$ cat config.mk
export PLATFORM = asap7
export DESIGN_NAME = park_gate_scheduler
export DESIGN_NICKNAME = d
export VERILOG_FILES = /design/src/rtl/park_gate_scheduler.sv
export SDC_FILE = /design/constraint.sdc
export NUM_CORES = 1
export LEC_CHECK = 0
export BUFFER_PORTS_ARGS = -buffer_cell BUFx2_ASAP7_75t_R
export CORE_ASPECT_RATIO = 0.5
export CORE_UTILIZATION = 54
export CORNER = BC
export CTS_BUF_LIST = BUFx16f_ASAP7_75t_R
export DETAILED_ROUTE_END_ITERATION = 6
export PLACE_DENSITY = 0.84
export SLEW_MARGIN = 40
export SYNTH_ARGS = -nofsm -noshare
export SYNTH_HDL_FRONTEND = slang
export SYNTH_SLANG_ARGS = --single-unit
$ cat constraint.sdc
# times in ps, capacitances in fF
create_clock -name clk -period 345 [get_ports clk]
set_input_delay 34.5 -clock clk [delete_from_list [all_inputs] [get_ports clk]]
set_output_delay 34.5 -clock clk [all_outputs]
set_load 0.5 [all_outputs]
$ cat src/rtl/park_gate_scheduler.sv
// Car-park barrier scheduler: round-robin arbitration of entry/exit lanes onto one
// shared barrier slot, with a free-place counter exported to the display.
module park_gate_scheduler #(
  parameter int NLANES     = 4,
  parameter int PMAX       = 5,
  parameter int BAR_CYCLES = 50,
  parameter int CW         = 8
) (
  input  logic              clk,
  input  logic              rst,
  input  logic [NLANES-1:0] entry_req,
  input  logic [NLANES-1:0] exit_req,
  output logic [NLANES-1:0] entry_open,
  output logic [NLANES-1:0] exit_open,
  output logic [CW-1:0]     free_cnt,
  output logic              full,
  output logic              empty
);

  localparam int PW = (NLANES > 1) ? $clog2(NLANES) : 1;
  localparam int TW = (BAR_CYCLES > 2) ? $clog2(BAR_CYCLES) : 1;

  typedef enum logic [1:0] {IDLE, OPEN_IN, OPEN_OUT, GAP} state_t;

  state_t            r_state, w_state_nxt;
  logic [TW-1:0]     r_timer;
  logic [PW-1:0]     r_ptr_in, r_ptr_out;
  logic [NLANES-1:0] r_arm_in, r_arm_out;
  logic [NLANES-1:0] r_entry_open, r_exit_open;
  logic [CW-1:0]     r_free;

  logic [NLANES-1:0] w_elig_in, w_elig_out;
  logic [PW:0]       w_pick_in, w_pick_out;
  logic [NLANES-1:0] w_gnt_in, w_gnt_out;
  logic              w_close;

  // {found, lane}: first eligible lane at or after ptr, wrapping modulo NLANES.
  function automatic logic [PW:0] rr_pick(input logic [NLANES-1:0] elig,
                                          input logic [PW-1:0]     ptr);
    logic [PW:0] res;
    int          idx;
    res = '0;
    for (int i = NLANES - 1; i >= 0; i--) begin
      idx = (int'(ptr) + i) % NLANES;
      if (elig[idx]) res = {1'b1, PW'(idx)};
    end
    return res;
  endfunction

  function automatic logic [PW-1:0] ptr_after(input logic [PW-1:0] g);
    return PW'((int'(g) + 1) % NLANES);
  endfunction

  // Full park blocks entries, empty park blocks exits; the requests stay pending.
  assign w_elig_in  = entry_req & r_arm_in  & {NLANES{r_free != '0}};
  assign w_elig_out = exit_req  & r_arm_out & {NLANES{r_free != CW'(PMAX)}};
  assign w_pick_in  = rr_pick(w_elig_in,  r_ptr_in);
  assign w_pick_out = rr_pick(w_elig_out, r_ptr_out);

  always_comb begin
    w_state_nxt = r_state;
    w_gnt_in    = '0;
    w_gnt_out   = '0;
    w_close     = 1'b0;
    case (r_state)
      IDLE: begin
        // Exits first: they free space and settle simultaneous entry/exit.
        if (w_pick_out[PW]) begin
          w_gnt_out   = NLANES'(1) << w_pick_out[PW-1:0];
          w_state_nxt = OPEN_OUT;
        end else if (w_pick_in[PW]) begin
          w_gnt_in    = NLANES'(1) << w_pick_in[PW-1:0];
          w_state_nxt = OPEN_IN;
        end
      end
      OPEN_IN, OPEN_OUT: begin
        if (r_timer == TW'(BAR_CYCLES - 1)) begin
          w_close     = 1'b1;
          w_state_nxt = GAP;
        end
      end
      GAP:     w_state_nxt = IDLE;
      default: begin
        w_close     = 1'b1;
        w_state_nxt = IDLE;
      end
    endcase
  end

  always_ff @(posedge clk) begin
    if (rst) begin
      r_state      <= IDLE;
      r_timer      <= '0;
      r_ptr_in     <= '0;
      r_ptr_out    <= '0;
      r_arm_in     <= '1;
      r_arm_out    <= '1;
      r_entry_open <= '0;
      r_exit_open  <= '0;
      r_free       <= CW'(PMAX);
    end else begin
      r_state   <= w_state_nxt;
      // Re-arm only once the lane's request drops: one car, one grant.
      r_arm_in  <= (r_arm_in  & ~w_gnt_in)  | ~entry_req;
      r_arm_out <= (r_arm_out & ~w_gnt_out) | ~exit_req;
      if (|w_gnt_out) begin
        r_exit_open  <= w_gnt_out;
        r_entry_open <= '0;
        r_free       <= r_free + CW'(1);
        r_ptr_out    <= ptr_after(w_pick_out[PW-1:0]);
        r_timer      <= '0;
      end else if (|w_gnt_in) begin
        r_entry_open <= w_gnt_in;
        r_exit_open  <= '0;
        r_free       <= r_free - CW'(1);
        r_ptr_in     <= ptr_after(w_pick_in[PW-1:0]);
        r_timer      <= '0;
      end else if (w_close) begin
        r_entry_open <= '0;
        r_exit_open  <= '0;
        r_timer      <= '0;
      end else if (r_state == OPEN_IN || r_state == OPEN_OUT) begin
        r_timer <= r_timer + TW'(1);
      end
    end
  end

  assign entry_open = r_entry_open;
  assign exit_open  = r_exit_open;
  assign free_cnt   = r_free;
  assign full       = (r_free == '0);
  assign empty      = (r_free == CW'(PMAX));

endmodule

; Yosys cells after proc, flatten, opt, wreduce, memory -nomap -nowiden
; Cells that the tools add are included.
[classes]
addsub = 11
multipliers = 0
n_div = 0
magnitude_cmp = 8
eq_ne = 8
n_shift = 2
n_mux = 47
n_bitwise = 19
reduce_logical = 20
[ops]
columns = operator, count
row1 = $mux W4, 9
row2 = $and A4 B4 Y4, 6
row3 = $lt A3 B4 Y1 const B, 6
row4 = $mux W3, 8
row5 = $bmux W1 S2, 8
row6 = $mux W1, 16
row7 = $mux W8, 2
row8 = $not A4 Y4, 4
row9 = $reduce_or A2 Y1, 7
row10 = $reduce_or A10 Y1, 1
row11 = $add A2 B1 Y2 const B, 4
row12 = $add A2 B2 Y2 const B, 4
row13 = $add A8 B1 Y8 const B, 1
row14 = $eq A8 B3 Y1 const B, 1
row15 = $logic_not A8 Y1, 1
row16 = $ne A8 B3 Y1 const B, 1
row17 = $or A4 B4 Y4, 2
row18 = $reduce_bool A8 Y1, 1
row19 = $reduce_or A4 Y1, 2
row20 = $shl A1 B2 Y4 const A, 2
row21 = $sub A8 B1 Y8 const B, 1
row22 = $add A6 B1 Y6 const B, 1
row23 = $and A1 B1 Y1 const A, 6
row24 = $eq A6 B6 Y1 const B, 1
row25 = 14 further kinds, 20
[totals]
register_bits = 36
latchBits = 0
ram_bits = 0
rom_bits = 0
input_bits = 10
out_inout_bits = 18
word_cells = 124
mem_count = 0

; Logic depth before layout (Yosys ltp)
; Gate-level depths: netlist of the first run.
[logic_depth]
word_depth = 17
mapped_depth = 13
ltp_nobuf = 11

; Worst setup path after synthesis of the first run
; Ideal clock, no wire load.
[synth_path]
kind = reg-to-reg
from = register r_free[5] (netlist: free_cnt[5])
to = register r_free[4] (netlist: free_cnt[4])
setup_time_ps = 15.0
arrival_ps = 265.1
required_time_ps = 330.0
setup_slack_ps = 64.9
stages_incl_launch_ff = 12
n_path_buf = 1
synth_period_minus_slack_ps = 280.1
cell_sequence = DFFHQNx1 > AND5x2 > NAND3x2 > INVx6 > AO211x2 > INVx2 > BUFx6f > FAx1 > AND4x1 > OA22x2 > XNOR2x2 > AND2x2
[synth_via]
elab_chain_cells = 15
word_cells_on_any_way = 45
cone_classes = eq/ne (1) / shift (2) / mux (36) / bitwise (2) / reduce/logical (4)
[synth_rtl]
columns = element, line
row1 = from (decl), 30  ; logic [CW-1:0] r_free;
row2 = from (signal assigned), 100  ; r_free <= CW'(PMAX);
row3 = from (signal assigned), 109  ; r_free <= r_free + CW'(1);
row4 = from (signal assigned), 115  ; r_free <= r_free - CW'(1);
row5 = $reduce_bool A8 Y1, 55  ; assign w_elig_in = entry_req & r_arm_in & {NLANES{r_free != '0}};
row6 = $and A4 B4 Y4, 55
row7 = $bmux W1 S2, 45  ; if (elig[idx]) res = {1'b1, PW'(idx)};
row8 = $mux W1 (implied by the code) (2 in a row), 45
row9 = $mux W3 (4 in a row), 45
row10 = $shl A1 B2 Y4, 72  ; w_gnt_in = NLANES'(1) << w_pick_in[PW-1:0];
row11 = $mux W4, 71  ; end else if (w_pick_in[PW]) begin
row12 = $mux W4, 68  ; if (w_pick_out[PW]) begin
row13 = $mux W4, 65  ; case (r_state)
row14 = $reduce_or A4 Y1, 112  ; end else if (|w_gnt_in) begin
row15 = $reduce_bool A2 Y1 (no line), -
; Several ways; a longest one is shown, not always the timed one. The select of a mux whose other input is x is not followed.
; A chain may end at the register's enable or synchronous reset.

; Final worst setup path of the first run
[layout_path]
from = register r_free[4] (netlist: free_cnt[4])
to = register r_free[4] (netlist: free_cnt[4])
; Same word-level chain as after synthesis.

==> run summary, run 1 <==
=====================================================================================
Max Transition Viols Final .............................................            0
Endpoint kind of the worst setup timing path ...........................     register
Count of routing violations after the opening detailed-route iteration .           69
Average wire per standard cell .........................................      1.95 um
Primary FF master, synth ............................................... DFFHQNx1_ASAP7_75t_R
Initial Util ...........................................................        0.576
Boundary Pins ..........................................................           28
CTS tree ...............................................................         done
Num CTS Buffers ........................................................            5
DR DRC count ...........................................................            0
Syn Inst Count .........................................................          293
Commonest cells in the synthesized netlist ............................. 41 x INVx1_ASAP7_75t_R, 36 x DFFHQNx1_ASAP7_75t_R, 26 x AND3x1_ASAP7_75t_R
Number of distinct library cells after synthesis .......................           41
Worst slew pin tran ....................................................       165 ps
Post-DRT Antenna Nets ..................................................            0
Proportion of synthesized chip area in sequential cells ................        0.296
Die height .............................................................      7.73 um
Global-route congestion overflow total .................................            0
Setup Viol. Count Final ................................................            0
Post-detail-place hpwl .................................................       523 um
Total Power Consumption ................................................      1.07 mW
Register bit count reported by yosys ...................................           36
Pwr per Cell Area ...................................................... 27000 mW/mm2
Arrival time of data at the critical path endpoint .....................       321 ps
Max-cap violation count ................................................            0
CTS Buffer Depth .......................................................            2
Worst path required time ...............................................       369 ps
Synthesis warning total ................................................            1
Share of cells above drive strength 1 ..................................        0.314
Final Wtd Congestion ...................................................        0.526
Pin count of the biggest net entering global routing ...................           29
Top cell type by total area after synthesis ............................ DFFHQNx1_ASAP7_75t_R
Maximum vdd ir drop ....................................................      8.63 mV
Instance count along the most critical hold path .......................            2
Final clock period utilization by the worst path .......................        0.861
Number of nets in the final layout .....................................          329
Avg Cell Area, Syn .....................................................    0.121 um2
Mapped Nets ............................................................          304
Unrepaired setup endpoints after global routing ........................        false
Max-slew headroom ......................................................        0.484
CTS-repair resized insts ...............................................            0
Tmin final .............................................................       297 ps
Count of endpoints failing hold in the final timing report .............            0
Via count normalized by instance count .................................         7.57
Cell with the most instances after synthesis ........................... INVx1_ASAP7_75t_R
Post-synth top area share ..............................................        0.296
Cell types occupying the most area after synthesis ..................... DFFHQNx1_ASAP7_75t_R 30%, AND3x1_ASAP7_75t_R 6.4%, NAND2x1_ASAP7_75t_R 5.7%
Initial DRT Pass Iterations ............................................            3
Highest fanout seen on the critical path ...............................           11
Overall routed net length ..............................................       698 um
Final setup skew .......................................................      3.04 ps
Total setup buffers inserted after CTS .................................            0
Startpoint-to-endpoint class of the critical path ...................... register to register
Number of placement rows ...............................................           20
Core Region ............................................................     61.5 um2
Antenna diode count ....................................................            0
Number of global-route vias before repair ..............................         2475
Total negative slack ...................................................         0 ps
Die extent in x ........................................................      13.5 um
Number of clock sinks ..................................................           36
Buffer type at the clock tree root ..................................... BUFx16f_ASAP7_75t_R
Total number of H-tree levels ..........................................            2
Wire length of the first global-routing pass ...........................      1160 um
Cell area after synthesis ..............................................     35.4 um2
Via total after detailed routing .......................................         2710
Maximum frequency from static timing analysis ..........................     3370 MHz
Post-synthesis async set-or-reset flop share ...........................            0
Run status ............................................................. complete, no violations
Crit start category ....................................................     register
Number of buffers added to fix hold violations after cts ...............            0
Worst skew pair latency ................................................        32 ps
LEAKAGE ................................................................      25.6 nW
Area growth from synthesis to layout ...................................        11.5%
Final core utilization .................................................        0.642
Die Footprint ..........................................................      104 um2
GR Util All Layers .....................................................       0.0854
Port buffer count ......................................................           27
Tightest Hold Check Type ............................................... input port to register
Clock transition at the registers of the reported paths ................         9 ps
Length in cells of the worst reg-to-reg path ...........................           11
=====================================================================================
## sequential cells by signal, summed over array words and instances (netlist names)
register,flops
r_arm_out,4
free_cnt,8
r_arm_in,4
exit_open,4
r_state,2
entry_open,4
r_timer,6
r_ptr_out,2
r_ptr_in,2
## where the power goes
group / internal (mW) / switching [mW] / total (mW) / leakage [nW]
clock network: 0.133 / 0.0682 / 0.202 / 1.70
logic: 0.270 / 0.323 / 0.593 / 18.4
registers: 0.228 / 0.0461 / 0.274 / 5.53
total: 0.631 / 0.437 / 1.07 / 25.6
## cell usage in the layout, fill, tap and decap left out, types with 7 or more instances in the layout
cell type	synthesis	layout
AND2x2_ASAP7_75t_R	18	18
AND3x1_ASAP7_75t_R	26	26
AND4x1_ASAP7_75t_R	7	7
AO21x1_ASAP7_75t_R	10	10
AOI21x1_ASAP7_75t_R	8	8
BUFx2_ASAP7_75t_R	9	27
DFFHQNx1_ASAP7_75t_R	36	36
INVx1_ASAP7_75t_R	41	41
NAND2x1_ASAP7_75t_R	23	23
OA211x2_ASAP7_75t_R	10	10
OA21x2_ASAP7_75t_R	12	12
OAI21x1_ASAP7_75t_R	8	8
OR3x1_ASAP7_75t_R	19	19
XNOR2x2_ASAP7_75t_R	7	7
## worst max-delay path: stages (launching register included)
cell                  delay [ps]
DFFHQNx1_ASAP7_75t_R          56
AND5x2_ASAP7_75t_R            36
NAND3x2_ASAP7_75t_R           24
INVx6_ASAP7_75t_R              9
AO211x2_ASAP7_75t_R           19
INVx2_ASAP7_75t_R             18
FAx1_ASAP7_75t_R              31
INVx1_ASAP7_75t_R             17
AND4x1_ASAP7_75t_R            23
OA22x2_ASAP7_75t_R            17
XNOR2x2_ASAP7_75t_R           20
AND2x2_ASAP7_75t_R            14
## stage by stage
| step | hold WS (ps) | setup slack, ps | instance area (um2) | cells |
|---|---|---|---|---|
| floorplan | 34.4 | 64.9 | 35.4 | 293 |
| global placement | 35.3 | 52.1 | 37.8 | 351 |
| detailed placement | 35.5 | 45.8 | 37.8 | 351 |
| CTS | 18.2 | 50.1 | 39.5 | 358 |
| global route | 19.9 | 40.2 | 39.5 | 358 |
| finish | 19.5 | 48.1 | 39.5 | 358 |
## worst paths after layout
path                                    start             to  slack, ps
worst max-delay path              free_cnt[4]    free_cnt[4]         48
worst min-delay path                      rst   exit_open[3]         19
worst min register to register  entry_open[0]  entry_open[0]         36
worst max register to register    free_cnt[4]    free_cnt[4]         48
## routing by layer
metal  up-vias  global-route usage  wire length, um
M2        1430               0.205              282
M7           -                   0                0
M5           0              0.0220               22
M6           0                   0                0
M4          24              0.0247               73
M3         179               0.165              320
M1        1077                   -                -
## kinds of logic after synthesis
group | after synthesis | synth area share
xor gates and xnor gates | 9 | 0.0408
and+or+nand+nor | 119 | 0.321
buffers and inverters | 55 | 0.0848
adders and majority gates | 1 | 0.00576
DFF | 36 | 0.296
AOI/OAI and AO/OA | 73 | 0.252
## area by class of cell
class | count | area, um2
fill | 331 | 22.0
tap | 40 | 1.17
clock inverter | 2 | 0.117
sequential | 36 | 10.5
clock buffer | 5 | 1.60
timing repair buffer | 30 | 2.23
inverter | 43 | 1.97
multi-input combinational | 202 | 21.9
Note: power is estimated with default switching activity, not from simulation.
==> run 2: changes to the inputs <==
--- a/config.mk
+++ b/config.mk
@@ -6,12 +6,13 @@
 export NUM_CORES = 1
 export LEC_CHECK = 0
 export BUFFER_PORTS_ARGS = -buffer_cell BUFx2_ASAP7_75t_R
-export CORE_ASPECT_RATIO = 0.5
+export CORE_ASPECT_RATIO = 0.7
 export CORE_UTILIZATION = 54
 export CORNER = BC
 export CTS_BUF_LIST = BUFx16f_ASAP7_75t_R
 export DETAILED_ROUTE_END_ITERATION = 6
 export PLACE_DENSITY = 0.84
+export REMOVE_ABC_BUFFERS = 1
 export SLEW_MARGIN = 40
 export SYNTH_ARGS = -nofsm -noshare
 export SYNTH_HDL_FRONTEND = slang
==> run 2 against run 1 <==
  * Sequential power barely moved
  * Worst hold slack got worse by 0.23 ps
  * Global-route usage hardly changed
  * Utilization decreased by 0.24 points
  * Sequential share of layout area decreased by 0.22 points
  * Sequential cell count stayed put
  * Die area fell by 1.4%
  * Largest power group unchanged
==> run summary, run 2 (same netlist as run 1, synthesis figures left out) <==
=====================================================================================
Final core utilization .................................................        0.640
Final setup skew .......................................................      2.75 ps
LEAKAGE ................................................................      25.7 nW
Max-slew headroom ......................................................        0.747
Die Footprint ..........................................................      102 um2
CTS Buffer Depth .......................................................            2
Number of clock sinks ..................................................           36
Final Wtd Congestion ...................................................        0.579
Port buffer count ......................................................           27
Num CTS Buffers ........................................................            5
Die height .............................................................      8.78 um
Area growth from synthesis to layout ...................................        12.5%
Count of routing violations after the opening detailed-route iteration .           87
CTS tree ...............................................................         done
Overall routed net length ..............................................       692 um
Initial Util ...........................................................        0.569
Cell-by-cell listing of the critical path .............................. AND5x2, NAND3x2, INVx6, AO211x2, INVx2, FAx1, INVx1, AND4x1, OA22x2, XNOR2x2, AND2x2
Final clock period utilization by the worst path .......................        0.863
Clock transition at the registers of the reported paths ................         9 ps
Arrival time of data at the critical path endpoint .....................       321 ps
Initial DRT Pass Iterations ............................................            3
M4 Routed Length .......................................................        95 um
Grt peak-use layer .....................................................           M2
Wire length of the first global-routing pass ...........................      1140 um
Kind of cell adding the most delay to the critical path ................ simple AND/OR/NAND/NOR gates
Cell at the slowest stage of the critical path ......................... DFFHQNx1_ASAP7_75t_R
Total negative slack ...................................................         0 ps
Number of global-route vias before repair ..............................         2486
Share of cells above drive strength 1 ..................................        0.317
Maximum vdd ir drop ....................................................      9.30 mV
Setup Viol. Count Final ................................................            0
CTS-repair resized insts ...............................................            0
Post-DRT Antenna Nets ..................................................            0
Buffer type at the clock tree root ..................................... BUFx16f_ASAP7_75t_R
M4 Use GR ..............................................................       0.0287
Number of flip-flops in the largest register ...........................            8
Number of buffers added to fix hold violations after cts ...............            0
Max Transition Viols Final .............................................            0
Maximum frequency from static timing analysis ..........................     3360 MHz
Max-cap violation count ................................................            0
Core Region ............................................................     62.3 um2
Tightest Hold Check Type ............................................... input port to register
Tmin final .............................................................       298 ps
DR DRC count ...........................................................            0
Average wire per standard cell .........................................      1.89 um
GR Util All Layers .....................................................       0.0851
Total number of H-tree levels ..........................................            2
Worst path required time ...............................................       368 ps
M2 global-route usage ..................................................        0.212
Global-route congestion overflow total .................................            0
Post-detail-place hpwl .................................................       535 um
Total setup buffers inserted after CTS .................................            0
Endpoint kind of the worst setup timing path ...........................     register
Unrepaired setup endpoints after global routing ........................        false
DRT M2 WL ..............................................................       269 um
Routed length on M3 ....................................................       306 um
Pin count of the biggest net entering global routing ...................           16
Pwr per Cell Area ...................................................... 27000 mW/mm2
Number of placement rows ...............................................           24
Boundary Pins ..........................................................           28
Worst skew pair latency ................................................        32 ps
Total Power Consumption ................................................      1.07 mW
Antenna diode count ....................................................            0
Count of endpoints failing hold in the final timing report .............            0
Critical path buffer and inverter count ................................            3
Die extent in x ........................................................      11.7 um
Via count normalized by instance count .................................         7.53
Run status ............................................................. complete, no violations
Number of nets in the final layout .....................................          329
Grt M3 use .............................................................        0.149
Via total after detailed routing .......................................         2765
Highest fanout seen on the critical path ...............................           11
Commonest non-fill, non-tap cell in the layout ......................... INVx1_ASAP7_75t_R
Count of filler cells inserted in the layout ...........................          315
Largest incremental delay on the critical path .........................        56 ps
Crit start category ....................................................     register
Startpoint-to-endpoint class of the critical path ...................... register to register
Worst slew pin tran ....................................................      80.9 ps
Most used cells in the layout excluding fill and tap cells ............. 41 x INVx1_ASAP7_75t_R, 36 x DFFHQNx1_ASAP7_75t_R, 27 x BUFx2_ASAP7_75t_R, 26 x AND3x1_ASAP7_75t_R, 23 x NAND2x1_ASAP7_75t_R
=====================================================================================
[run 2: report_power, final]
group	internal [mW]	switching, mW
Clock	0.136	0.0720
Combinational	0.268	0.321
Sequential	0.228	0.0493
Total	0.632	0.442
[run 2: per-layer routing]
metal,up-vias,part of all wire
M1,1077,-
M2,1442,0.39
M3,222,0.44
M4,24,0.14
M5,0,0.029
M6,0,0
M7,-,0
[run 2: metrics by stage]
stage | hold WS (ps) | area (um2) | std cells | worst slack [ps]
3_5_place_dp | 36.0 | 38.0 | 359 | 44.7
2_1_floorplan | 29.2 | 34.4 | 281 | 31.2
6_report | 19.2 | 39.8 | 367 | 47.2
3_3_place_gp | 35.3 | 38.0 | 359 | 52.3
4_1_cts | 18.6 | 39.8 | 367 | 50.1
5_1_grt | 20.5 | 39.8 | 367 | 40.3
[run 2: worst paths after layout]
check	startpoint	to	slack (ps)	cells past startpoint
worst max-delay path	free_cnt[4]	free_cnt[4]	47	11
worst min-delay path	rst	exit_open[3]	19	2
worst max register to register	free_cnt[4]	free_cnt[4]	47	11
worst min register to register	entry_open[0]	entry_open[0]	36	1
[run 2: layout make-up]
| type | count | area, um2 | area share |
|---|---|---|---|
| flip-flops and latches | 36 | 10.5 | 0.264 |
| repair buffers | 30 | 2.23 | 0.0560 |
| inverters | 43 | 1.97 | 0.0494 |
| multi-input cells | 202 | 21.9 | 0.550 |
| clock buffers | 5 | 1.60 | 0.0403 |
| well taps | 48 | 1.40 | 0.0351 |
| clock inverters | 3 | 0.219 | 0.00549 |
[run 2: worst register-to-register path, delay by kind of cell (launching register included)]
| family | cells | stage delay, ps |
|---|---|---|
| XOR/XNOR | 1 | 20 |
| flip-flops | 1 | 56 |
| adder cells (fa/ha/maj) | 1 | 32 |
| buffers and inverters | 3 | 45 |
| AND/OR/NAND/NOR | 4 | 99 |
| AO/OA/AOI/OAI | 2 | 38 |
==> run 3: changes to the inputs <==
==> constraint.sdc (replaced) <==
# times in ps, capacitances in fF
create_clock -name clk -period 340 [get_ports clk]
set_input_delay 34 -clock clk [delete_from_list [all_inputs] [get_ports clk]]
set_output_delay 34 -clock clk [all_outputs]
set_load 0.5 [all_outputs]
==> run 3 against run 2 <==
  * Utilization is 0.37 points higher
  * Global-route usage hardly changed
  * Worst setup slack worse by 3.2 ps
  * Via count is 1.4% lower
  * Largest cell class unchanged
  * Non-clock buffer count stayed put
  * Clock skew is 0.18 ps higher
  * Sequential share of layout area is 0.15 points lower
  * Critical path depth stayed put
  * Largest power group unchanged
  * Clock power is 13% higher
==> run summary, run 3 (same netlist as run 1, synthesis figures left out) <==
=====================================================================================
Pin count of the biggest net entering global routing ...................           29
Unrepaired setup endpoints after global routing ........................        false
Critical path capture point ............................................  free_cnt[4]
M4 Routed Length .......................................................        69 um
LEAKAGE ................................................................      26.0 nW
Area growth from synthesis to layout ...................................        13.1%
Die extent in x ........................................................      11.7 um
CTS tree ...............................................................         done
CTS-repair resized insts ...............................................            0
Total negative slack ...................................................         0 ps
CTS Buffer Depth .......................................................            2
Count of endpoints failing hold in the final timing report .............            0
Boundary Pins ..........................................................           28
Start point of the critical path .......................................  free_cnt[4]
Number of nets in the final layout .....................................          329
Routed length on M3 ....................................................       308 um
Placement-stage worst setup slack ......................................      41.1 ps
Average wire per standard cell .........................................      1.88 um
Maximum frequency from static timing analysis ..........................     3380 MHz
Highest routed metal layer .............................................           M5
Tmin final .............................................................       296 ps
Number of global-route vias before repair ..............................         2461
Startpoint-to-endpoint class of the critical path ...................... register to register
Maximum vdd ir drop ....................................................      8.81 mV
Number of clock sinks ..................................................           36
Crit start category ....................................................     register
Initial Util ...........................................................        0.569
Wire length of the first global-routing pass ...........................      1140 um
Highest fanout seen on the critical path ...............................           11
Count of routing violations after the opening detailed-route iteration .          113
Final Wtd Congestion ...................................................        0.627
Die Footprint ..........................................................      102 um2
Commonest non-fill, non-tap cell in the layout ......................... INVx1_ASAP7_75t_R
Max Transition Viols Final .............................................            0
Length in cells of the worst reg-to-reg path ...........................           11
FF-to-FF Start .........................................................  free_cnt[4]
Clock transition at the registers of the reported paths ................         8 ps
Worst path required time ...............................................       363 ps
R2R Setup Slk ..........................................................        44 ps
Arrival time of data at the critical path endpoint .....................       318 ps
Setup Viol. Count Final ................................................            0
Number of buffers added to fix hold violations after cts ...............            0
Number of placement rows ...............................................           24
Port buffer count ......................................................           27
Max-cap violation count ................................................            0
Tightest Hold Check Type ............................................... input port to register
Run status ............................................................. complete, no violations
Die height .............................................................      8.78 um
Pwr per Cell Area ...................................................... 27800 mW/mm2
Global-route congestion overflow total .................................            0
Hold path startpoint ...................................................          rst
Num CTS Buffers ........................................................            5
Via total after detailed routing .......................................         2726
Worst slew pin tran ....................................................       165 ps
Most used cells in the layout excluding fill and tap cells ............. 41 x INVx1_ASAP7_75t_R, 36 x DFFHQNx1_ASAP7_75t_R, 27 x BUFx2_ASAP7_75t_R, 26 x AND3x1_ASAP7_75t_R, 23 x NAND2x1_ASAP7_75t_R
DR DRC count ...........................................................            0
Via count normalized by instance count .................................         7.43
DRT M2 WL ..............................................................       298 um
Post-DRT Antenna Nets ..................................................            0
Worst skew pair latency ................................................        32 ps
Post-detail-place hpwl .................................................       517 um
Buffer type at the clock tree root ..................................... BUFx16f_ASAP7_75t_R
Core Region ............................................................     62.3 um2
Final setup skew .......................................................      2.93 ps
Initial DRT Pass Iterations ............................................            3
Share of cells above drive strength 1 ..................................        0.317
Number of flip-flops in the largest register ...........................            8
Final clock period utilization by the worst path .......................        0.870
Overall routed net length ..............................................       690 um
Post-layout worst setup margin .........................................      44.0 ps
GR Util All Layers .....................................................       0.0852
Antenna diode count ....................................................            0
Total setup buffers inserted after CTS .................................            0
Max-slew headroom ......................................................        0.483
Total number of H-tree levels ..........................................            2
Endpoint kind of the worst setup timing path ...........................     register
Worst R2R End ..........................................................  free_cnt[4]
=====================================================================================
run 3: how the worst min path moves through the flow:
stage,endpoint,slack [ps],cells after the start
final,exit_open[3],20,2
after global routing,exit_open[3],20,2
after CTS,exit_open[3],19,2
after detailed placement,entry_open[0],36,1
after global placement,entry_open[3],35,1
after floorplan,exit_open[3],29,1
run 3: layout make-up:
class,count,area (um2)
flip-flops and latches,36,10.5
fillers,353,22.2
clock inverters,2,0.131
multi-input cells,202,21.9
repair buffers,30,2.23
inverters,43,1.97
clock buffers,6,1.92
well taps,48,1.40
run 3: per-stage QoR:
stage          instances  instance area, um2  total power, mW  utilization  hold slack, ps
5_1_grt              367                40.1             1.15        0.643            20.1
3_5_place_dp         359                38.0            0.878        0.610            35.6
4_1_cts              367                40.1             1.11        0.643            19.4
2_1_floorplan        281                34.4            0.784            -            28.7
3_3_place_gp         359                38.0            0.872        0.610            35.4
6_report             367                40.1             1.11        0.643            19.9
run 3: report_power, final:
part | leakage [nW] | total, mW | internal (mW) | switching, mW
combinational | 18.4 | 0.601 | 0.274 | 0.327
sequential | 5.53 | 0.277 | 0.231 | 0.0460
clock | 2.04 | 0.235 | 0.162 | 0.0724
run 3: critical path, cell delays in order (launching register included):
cell and delay, ps:
DFFHQNx1_ASAP7_75t_R 56, AND5x2_ASAP7_75t_R 36, NAND3x2_ASAP7_75t_R 23, INVx6_ASAP7_75t_R 9, AO211x2_ASAP7_75t_R 19, INVx2_ASAP7_75t_R 18
FAx1_ASAP7_75t_R 31, INVx1_ASAP7_75t_R 17, AND4x1_ASAP7_75t_R 23, OA22x2_ASAP7_75t_R 17, XNOR2x2_ASAP7_75t_R 20, AND2x2_ASAP7_75t_R 14
run 3: per-layer routing:
metal  track usage  vias to the layer above
M3           0.150                      176
M6               0                        0
M5          0.0182                        0
M1               -                     1077
M2           0.223                     1451
M4          0.0232                       22
M7               0                        -
